--- src/rtl/rxr_to_noc_basic_if.sv ---
// avalonST: receiver-side Avalon-ST packet stream.
//   data  : payload beat
//   valid : beat present (source -> sink)
//   ready : sink can take a beat (sink -> source)
//   sop   : first beat of a packet
//   eop   : last beat of a packet
//   empty : unused bytes in the eop beat
// Modports: snk (consumer side), src (producer side).
interface avalonST #(
    parameter int DATA_WIDTH = 512,
    parameter int EMPTY_W    = 6
);
    logic [DATA_WIDTH-1:0] data;
    logic                  valid;
    logic                  ready;
    logic                  sop;
    logic                  eop;
    logic [EMPTY_W-1:0]    empty;

    modport snk (input data, valid, sop, eop, empty, output ready);
    modport src (output data, valid, sop, eop, empty, input ready);
endinterface

--- src/rtl/rxr_to_noc_basic.sv ---
// rxr_to_noc_basic: Avalon-ST ingress to NoC flit bridge.
// Every accepted beat becomes one NoC flit holding payload, empty,
// head/tail, VC and destination. Destination and VC are captured on the
// sop beat and reused for the rest of the packet. A two-entry elastic
// buffer sits between the Avalon side and the NoC side.
// Ports:
//   clk, reset   : clock, synchronous active-low reset
//   in           : Avalon-ST sink (data/valid/ready/sop/eop/empty)
//   i_dest, i_vc : destination / virtual channel, sampled with sop
//   o_data_out   : flit to NoC (head entry of the buffer)
//   o_valid_out  : flit valid
//   o_ready_in   : NoC accepts the flit this cycle
//   o_pkt_count  : tail flits handed to the NoC (wraps)
//   o_err        : sticky protocol-error flag
module rxr_to_noc_basic #(
    parameter int  DATA_WIDTH = 512,
    parameter int  NOC_WIDTH  = 600,
    parameter int  NUM_VC     = 2,
    parameter int  NOC_RADIX  = 16,
    localparam int VC_W       = (NUM_VC > 1) ? $clog2(NUM_VC) : 1,
    localparam int DEST_W     = $clog2(NOC_RADIX),
    localparam int EMPTY_W    = $clog2(DATA_WIDTH / 8)
) (
    input  logic                 clk,
    input  logic                 reset,
    avalonST.snk                 in,
    input  logic [DEST_W-1:0]    i_dest,
    input  logic [VC_W-1:0]      i_vc,
    output logic [NOC_WIDTH-1:0] o_data_out,
    output logic                 o_valid_out,
    input  logic                 o_ready_in,
    output logic [31:0]          o_pkt_count,
    output logic                 o_err
);

    localparam int VALID_BIT = NOC_WIDTH - 1;
    localparam int HEAD_BIT  = NOC_WIDTH - 2;
    localparam int TAIL_BIT  = NOC_WIDTH - 3;
    localparam int VC_LSB    = TAIL_BIT - VC_W;
    localparam int DEST_LSB  = VC_LSB - DEST_W;

    if (DATA_WIDTH + EMPTY_W + 3 + VC_W + DEST_W > NOC_WIDTH) begin : g_layout_check
        $error("rxr_to_noc_basic: flit fields do not fit in NOC_WIDTH");
    end

    typedef enum logic {IDLE, BODY} state_t;

    state_t                 state;
    logic [DEST_W-1:0]      pkt_dest;
    logic [VC_W-1:0]        pkt_vc;
    logic                   ready_q;
    logic [1:0]             count;
    logic [1:0]             count_nxt;
    logic [NOC_WIDTH-1:0]   slot0;
    logic [NOC_WIDTH-1:0]   slot1;
    logic [NOC_WIDTH-1:0]   flit;
    logic                   accept;
    logic                   is_head;
    logic                   drop;
    logic                   push;
    logic                   pop;

    // NOTE: every signal written here gets a default first, so no path
    // leaves a value unassigned and no latch is inferred.
    always_comb begin
        accept  = in.valid && ready_q;
        is_head = (state == IDLE) && in.sop;
        // A beat arriving outside a packet without sop has nowhere to go.
        drop    = (state == IDLE) && !in.sop;
        push    = accept && !drop;
        pop     = o_valid_out && o_ready_in;

        flit                        = '0;
        flit[DATA_WIDTH-1:0]        = in.data;
        if (in.eop)
            flit[DATA_WIDTH +: EMPTY_W] = in.empty;
        flit[VALID_BIT]             = 1'b1;
        flit[HEAD_BIT]              = is_head;
        flit[TAIL_BIT]              = in.eop;
        // The sop beat uses the live inputs; later beats use the latched copy.
        flit[VC_LSB +: VC_W]        = is_head ? i_vc : pkt_vc;
        flit[DEST_LSB +: DEST_W]    = is_head ? i_dest : pkt_dest;

        unique case ({push, pop})
            2'b10:   count_nxt = count + 2'd1;
            2'b01:   count_nxt = count - 2'd1;
            default: count_nxt = count;
        endcase
    end

    // Packet framing state and error flag.
    always_ff @(posedge clk) begin
        if (!reset) begin
            state    <= IDLE;
            pkt_dest <= '0;
            pkt_vc   <= '0;
            o_err    <= 1'b0;
        end else if (accept) begin
            unique case (state)
                IDLE: begin
                    if (in.sop) begin
                        pkt_dest <= i_dest;
                        pkt_vc   <= i_vc;
                        state    <= in.eop ? IDLE : BODY;
                    end else begin
                        o_err <= 1'b1;
                    end
                end
                BODY: begin
                    if (in.sop)
                        o_err <= 1'b1;
                    if (in.eop)
                        state <= IDLE;
                end
                default: state <= IDLE;
            endcase
        end
    end

    // Two-entry elastic buffer; slot0 is always the head entry.
    // NOTE: the flit storage is reset because o_data_out must read zero out
    // of reset; a plain FIFO RAM would not need this.
    always_ff @(posedge clk) begin
        if (!reset) begin
            slot0       <= '0;
            slot1       <= '0;
            count       <= '0;
            ready_q     <= 1'b0;
            o_pkt_count <= '0;
        end else begin
            if (pop && count == 2'd2)
                slot0 <= slot1;
            else if (push && (count == 2'd0 || (pop && count == 2'd1)))
                slot0 <= flit;

            if (push && !pop && count == 2'd1)
                slot1 <= flit;

            count   <= count_nxt;
            // Registered from the next count: no path from o_ready_in to in.ready.
            ready_q <= (count_nxt < 2'd2);

            if (pop && slot0[TAIL_BIT])
                o_pkt_count <= o_pkt_count + 32'd1;
        end
    end

    assign in.ready    = ready_q;
    assign o_valid_out = (count != 2'd0);
    assign o_data_out  = slot0;

endmodule

--- src/flat_wrapper.sv ---
// flat-port wrapper written by rule: the top's interface ports become plain ports
module rxr_to_noc_basic_flat 
#(
    parameter int  DATA_WIDTH = 512,
    parameter int  NOC_WIDTH  = 600,
    parameter int  NUM_VC     = 2,
    parameter int  NOC_RADIX  = 16,
    localparam int VC_W       = (NUM_VC > 1) ? $clog2(NUM_VC) : 1,
    localparam int DEST_W     = $clog2(NOC_RADIX),
    localparam int EMPTY_W    = $clog2(DATA_WIDTH / 8)
)
  (clk, reset, i_dest, i_vc, o_data_out, o_valid_out, o_ready_in, o_pkt_count, o_err, in_data, in_valid, in_sop, in_eop, in_empty, in_ready);
  avalonST #(.DATA_WIDTH(DATA_WIDTH), .EMPTY_W(6)) in_i ();
  input  logic clk;
  input  logic reset;
  input  logic [DEST_W-1:0] i_dest;
  input  logic [VC_W-1:0] i_vc;
  output logic [NOC_WIDTH-1:0] o_data_out;
  output logic o_valid_out;
  input  logic o_ready_in;
  output logic [31:0] o_pkt_count;
  output logic o_err;
  input wire logic [$bits(in_i.data)-1:0] in_data;
  input wire logic [$bits(in_i.valid)-1:0] in_valid;
  input wire logic [$bits(in_i.sop)-1:0] in_sop;
  input wire logic [$bits(in_i.eop)-1:0] in_eop;
  input wire logic [$bits(in_i.empty)-1:0] in_empty;
  output wire logic [$bits(in_i.ready)-1:0] in_ready;
  assign in_i.data = in_data;
  assign in_i.valid = in_valid;
  assign in_i.sop = in_sop;
  assign in_i.eop = in_eop;
  assign in_i.empty = in_empty;
  assign in_ready = in_i.ready;
  rxr_to_noc_basic #(.DATA_WIDTH(DATA_WIDTH), .NOC_WIDTH(NOC_WIDTH), .NUM_VC(NUM_VC), .NOC_RADIX(NOC_RADIX)) u_core (.clk(clk), .reset(reset), .in(in_i), .i_dest(i_dest), .i_vc(i_vc), .o_data_out(o_data_out), .o_valid_out(o_valid_out), .o_ready_in(o_ready_in), .o_pkt_count(o_pkt_count), .o_err(o_err));
endmodule
--- config.mk ---
export PLATFORM = asap7
export DESIGN_NAME = rxr_to_noc_basic_flat
export DESIGN_NICKNAME = d
export VERILOG_FILES = /design/src/rtl/rxr_to_noc_basic_if.sv /design/src/rtl/rxr_to_noc_basic.sv /design/src/flat_wrapper.sv
export SDC_FILE = /design/constraint.sdc
export NUM_CORES = 2
export LEC_CHECK = 0
export BUFFER_PORTS_ARGS = -buffer_cell BUFx4_ASAP7_75t_R
export CAP_MARGIN = 20
export CORE_AREA = 1 1 38.5 38.7
export CORNER = BC
export CTS_BUF_LIST = BUFx8_ASAP7_75t_R
export DETAILED_ROUTE_END_ITERATION = 8
export DIE_AREA = 0 0 39.5 39.7
export GPL_TIMING_DRIVEN = 1
export PLACE_DENSITY = 0.89
export SETUP_SLACK_MARGIN = 20.0
export SYNTH_ARGS = -nofsm -noshare
export SYNTH_HDL_FRONTEND = slang
export SYNTH_SLANG_ARGS = --single-unit
--- constraint.sdc ---
# times in ps, capacitances in fF
create_clock -name clk -period 320 [get_ports clk]
set_input_delay 16 -clock clk [delete_from_list [all_inputs] [get_ports clk]]
set_output_delay 16 -clock clk [all_outputs]
set_load 0.5 [all_outputs]
==> Word-level counts from Yosys, hierarchy flattened <==
Index checks and enable logic that the tools add are counted.
{ "op_classes": {"add_sub_neg": 3, "order_cmp": 1, "eq_ne": 6, "n_mux": 12, "bitwise": 1, "n_reduce_logical": 20} }
{ "op_table": {"columns": ["op", "n"], "rows": [
  ["$mux W600", 2],
  ["$add A32 B1 Y32 const B", 1],
  ["$logic_and A1 B1 Y1", 11],
  ["$mux W6", 1],
  ["$reduce_and A3 Y1", 2],
  ["$mux W1", 5],
  ["$eq A2 B1 Y1 const B", 2],
  ["$eq A2 B2 Y1 const B", 2],
  ["$mux W4", 1],
  ["$ne A2 B2 Y1 const B", 2],
  ["$pmux W1 S2", 2],
  ["$pmux W2 S2", 1],
  ["$reduce_bool A2 Y1", 2],
  ["$logic_not A1 Y1", 3],
  ["$add A2 B1 Y2 const B", 1],
  ["$logic_not A2 Y1", 1],
  ["$lt A2 B2 Y1 const B", 1],
  ["$sub A2 B1 Y2 const B", 1],
  ["$logic_or A1 B1 Y1", 1],
  ["$not A1 Y1", 1]
]} }
{ "word_totals": {"reg_bits": 1168, "output_inout_bits": 635, "elab_cells": 52} }

==> Logic depth before layout (Yosys ltp) <==
{ "logic_depth": {"depth_word": 7, "ltp_mapped": 10} }

==> Worst setup path before layout <==
No wires, ideal clock.
{ "synth_path": {"path_kind": "flip-flop to flip-flop", "start": "reg u_core.ready_q (netlist: u_core.in.ready)", "end": "reg u_core.slot0[597] (netlist: u_core.o_data_out[597])", "t_arrival_ps": 215.8, "t_required_ps": 305.4, "setup_slack_ps": 89.6, "stages_incl_launch_ff": 10, "n_path_buf": 4, "synth_period_minus_slack_ps": 230.4, "path_cell_list": "DFFHQNx1 INVx3 OA211x2 OA211x2 BUFx3 BUFx6f BUFx4f BUFx3 OR4x1 OAI21x1"} }
{ "synth_via": {"elab_chain_len": 4} }
{ "synth_rtl": {"columns": ["element", "line", "rtl"], "rows": [
  ["start, declared", "rxr_to_noc_basic.sv:51", "logic ready_q;"],
  ["start signal, assigned", "rxr_to_noc_basic.sv:141", "ready_q <= (count_nxt < 2'd2);"],
  ["$logic_and A1 B1 Y1", "rxr_to_noc_basic.sv:66", "accept = in.valid && ready_q;"],
  ["$logic_and A1 B1 Y1", "rxr_to_noc_basic.sv:70", "push = accept && !drop;"],
  ["$logic_and A1 B1 Y1", "rxr_to_noc_basic.sv:133", "else if (push && (count == 2'd0 || (pop && count == 2'd1)))"],
  ["$reduce_bool A2 Y1 (no line)", null, null],
  ["end signal, assigned", "rxr_to_noc_basic.sv:132", "slot0 <= slot1;"],
  ["end signal, assigned", "rxr_to_noc_basic.sv:134", "slot0 <= flit;"],
  ["end, declared", "rxr_to_noc_basic.sv:54", "logic [NOC_WIDTH-1:0] slot0;"]
]} }
Every way passes these cells.
A chain may end at the register's enable or synchronous reset.

==> Final worst setup path <==
{ "layout_path": {"start": "reg u_core.ready_q (netlist: u_core.in.ready)", "end": "reg u_core.slot0[304] (netlist: u_core.o_data_out[304])"} }
The elaborated chain is that of the path after synthesis.

==> impl_metrics.tcl <==
set metrics [dict create \
    status "finished, final reports clean" \
    tightest_slew_ps 288 \
    clockBufferDepth 3 \
    path_cells "INVx3, OA211x2, OA211x2, BUFx6f, OR4x1, OAI21x1" \
    synth-seq-area-share 0.414 \
    p_total_w 0.0116 \
    max_freq_ghz 3.36 \
    grt_pass1_vias 65072 \
    wl_per_cell_um 3.20 \
    peakVddDrop_mv 8.02 \
    fin_tns_setup_ps 0 \
    period_minus_slack_ps 298 \
    die_y_um 39.7 \
    first_pass_iters 8 \
    clock_sinks 1094 \
    synth_cell_types 27 \
    cts_root_buf "BUFx8" \
    rsz0062_at_grt "no" \
    cts_tree "done" \
    slowest_stage "DFFHQNx1" \
    layout_commonest_cell "BUFx2" \
    route.detailed.drc 0 \
    setup_slack_ps 22.3 \
    finish.utilization 0.752 \
    cts-buffers-inserted 121 \
    start_util 0.548 \
    drtIter0Drc 2299 \
    power_density_nw_per_um2 11000 \
    crit_path_end_kind "flip-flop" \
    maxCapViolations 0 \
    grt_first_pass_wirelength_mm 36.7 \
    grt_usage 0.182 \
    synth-simple-area-share 0.260 \
    gp_congestion 0.618 \
    crit_fanout 64 \
    syn_avg_cell_area_um2 0.125 \
    pin_count 1164 \
    grt_max_degree 190 \
    antennaDiodeCount 0 \
    slew_viol_final 0 \
    insertion_delay_ps 82 \
    yosys_warnings 1 \
    hold_slack_ps 4.90 \
    synth_comb_area_leader "simple AND/OR/NAND/NOR gates" \
    slew_headroom 0.101 \
    die_w_um 39.5 \
    hold_path.class "input port to flip-flop" \
    finalSetupViolCount 0 \
    area_delta_synth_final_pct 37.1 \
    overflow 0 \
    crit_type "flip-flop to flip-flop" \
    crit_required_ps 388 \
    synth_compound_area_frac 0.224 \
    cp_slowest_stage_delay_ps 50 \
    synth_seq_cells 1094 \
    path_clk_slew_ps 13 \
    core.rowCount 139 \
    htreeDepth 3 \
    wl_mm 30.6 \
    min_period_over_period 0.930 \
    critPathLaunchType "flip-flop" \
    viasPerCell 8.26 \
    synth_fa_ha_area_frac 0 \
    route.vias.total 78929 \
    power.leakage_nw 720 \
    synth_cells 6168 \
    syn-cell-area_um2 770 \
    ant_nets 0 \
    die_area_um2 1570 \
    core_area_um2 1400 \
    hold_viol 0 \
    cts_resized 0 \
    cp.arrival_ps 366 \
    skew_ps 7.09 \
    io_buffers 1089 \
    cpMostUsedCell "OA211x2" \
    place_ws_ps 48.5 \
    synthXorXnorAreaFrac 0.00375 \
    final_cell_mix "BUFx2 (2103), DFFHQNx1 (1094), BUFx4 (1088)" \
    dp_hpwl_mm 14.8 \
    drive_gt1_frac 0.511 \
    nets 9637 \
]
-- where the power goes --
group | total (W) | switching [W] | leakage [nW] | internal [W]
logic | 0.00188 | 0.000856 | 515 | 0.00102
clock network | 0.00432 | 0.00205 | 25.6 | 0.00226
registers | 0.00544 | 0.0000937 | 180 | 0.00535
-- critical path: cells and delay by family (launching register included) --
family | cells | cell delay [ps]
compound gates | 3 | 82
buf+inv | 2 | 30
flops | 1 | 50
simple gates | 1 | 49
-- routing by layer --
| metal | wire, um | global-route usage |
|---|---|---|
| M4 | 5510 | 0.0775 |
| M6 | 46 | 0.000351 |
| M7 | 35 | 0.00163 |
| M5 | 2650 | 0.0734 |
| M3 | 15000 | 0.372 |
| M2 | 7360 | 0.368 |
-- cell usage after synthesis --
master | count | share of area
NOR2x1 | 8 | 0.00091
XNOR2x2 | 17 | 0.0035
INVx3 | 1 | 0.000095
OR2x2 | 519 | 0.059
OA21x2 | 5 | 0.00066
AO211x2 | 1 | 0.00030
BUFx6f | 3 | 0.00057
AOI21x1 | 2 | 0.00030
BUFx4f | 16 | 0.0024
OR4x1 | 539 | 0.071
BUFx2 | 619 | 0.059
OR5x1 | 4 | 0.00061
NAND2x1 | 1051 | 0.12
OR3x1 | 33 | 0.0037
AND2x2 | 21 | 0.0024
AO221x1 | 1 | 0.00019
INVx1 | 575 | 0.033
BUFx3 | 30 | 0.0034
AOI221x1 | 1 | 0.00027
OAI21x1 | 522 | 0.079
OA211x2 | 545 | 0.083
NOR2x2 | 1 | 0.00019
DFFHQNx1 | 1094 | 0.41
XOR2x2 | 1 | 0.00021
AO21x1 | 534 | 0.061
TIELOx1 | 1 | 0.000057
AND3x1 | 24 | 0.0027
-- flip-flops by register name, indices dropped and copies added (netlist names) --
signal,flops
u_core.o_pkt_count,32
u_core.o_err,1
u_core.pkt_dest,4
u_core.slot1,526
u_core.count,2
u_core.pkt_vc,1
u_core.o_data_out,526
u_core.state,1
u_core.in.ready,1
-- final timing paths --
path / endpoint / depth (start not counted) / slack [ps] / start
max: u_core.o_data_out[304] / 6 / 22 / u_core.in.ready
min: u_core.o_data_out[84] / 7 / 5 / in_data[84]
max reg2reg: u_core.o_data_out[304] / 6 / 22 / u_core.in.ready
min reg2reg: u_core.slot1[599] / 1 / 39 / u_core.slot1[599]
-- what timing repair did --
item,CTS,global route
endpoints found under the hold margin,1074,1047
setup endpoints to repair,0,33
setup buffers,0,7
hold buffers,1491,612
-- logic make-up (layout without fill, tap and decap cells) --
kind of cell              Yosys count  after routing
xor gates and xnor gates           18             18
AOI/OAI and AO/OA                1611           1611
buffers and inverters            1244           4207
and+or+nand+nor                  2200           2200
other                               1             74
DFF                              1094           1094
-- stage by stage --
step,cells,instance area [um^2]
3_3_place_gp,7222,871
5_1_grt,9552,1060
3_5_place_dp,7222,871
2_1_floorplan,6241,773
4_1_cts,8932,1010
6_report,9552,1060
-- layout make-up --
type                       instances  area, um^2
multi-input combinational       3829         376
fill                            3323         349
sequential                      1094         319
timing repair buffer            3412         291
clock buffer                     157        27.5
inverter                         576        25.3
tap                              348        10.1
clock inverter                    62        3.31
tie                               74        3.24
No activity file was read; power rests on OpenSTA's default activity.
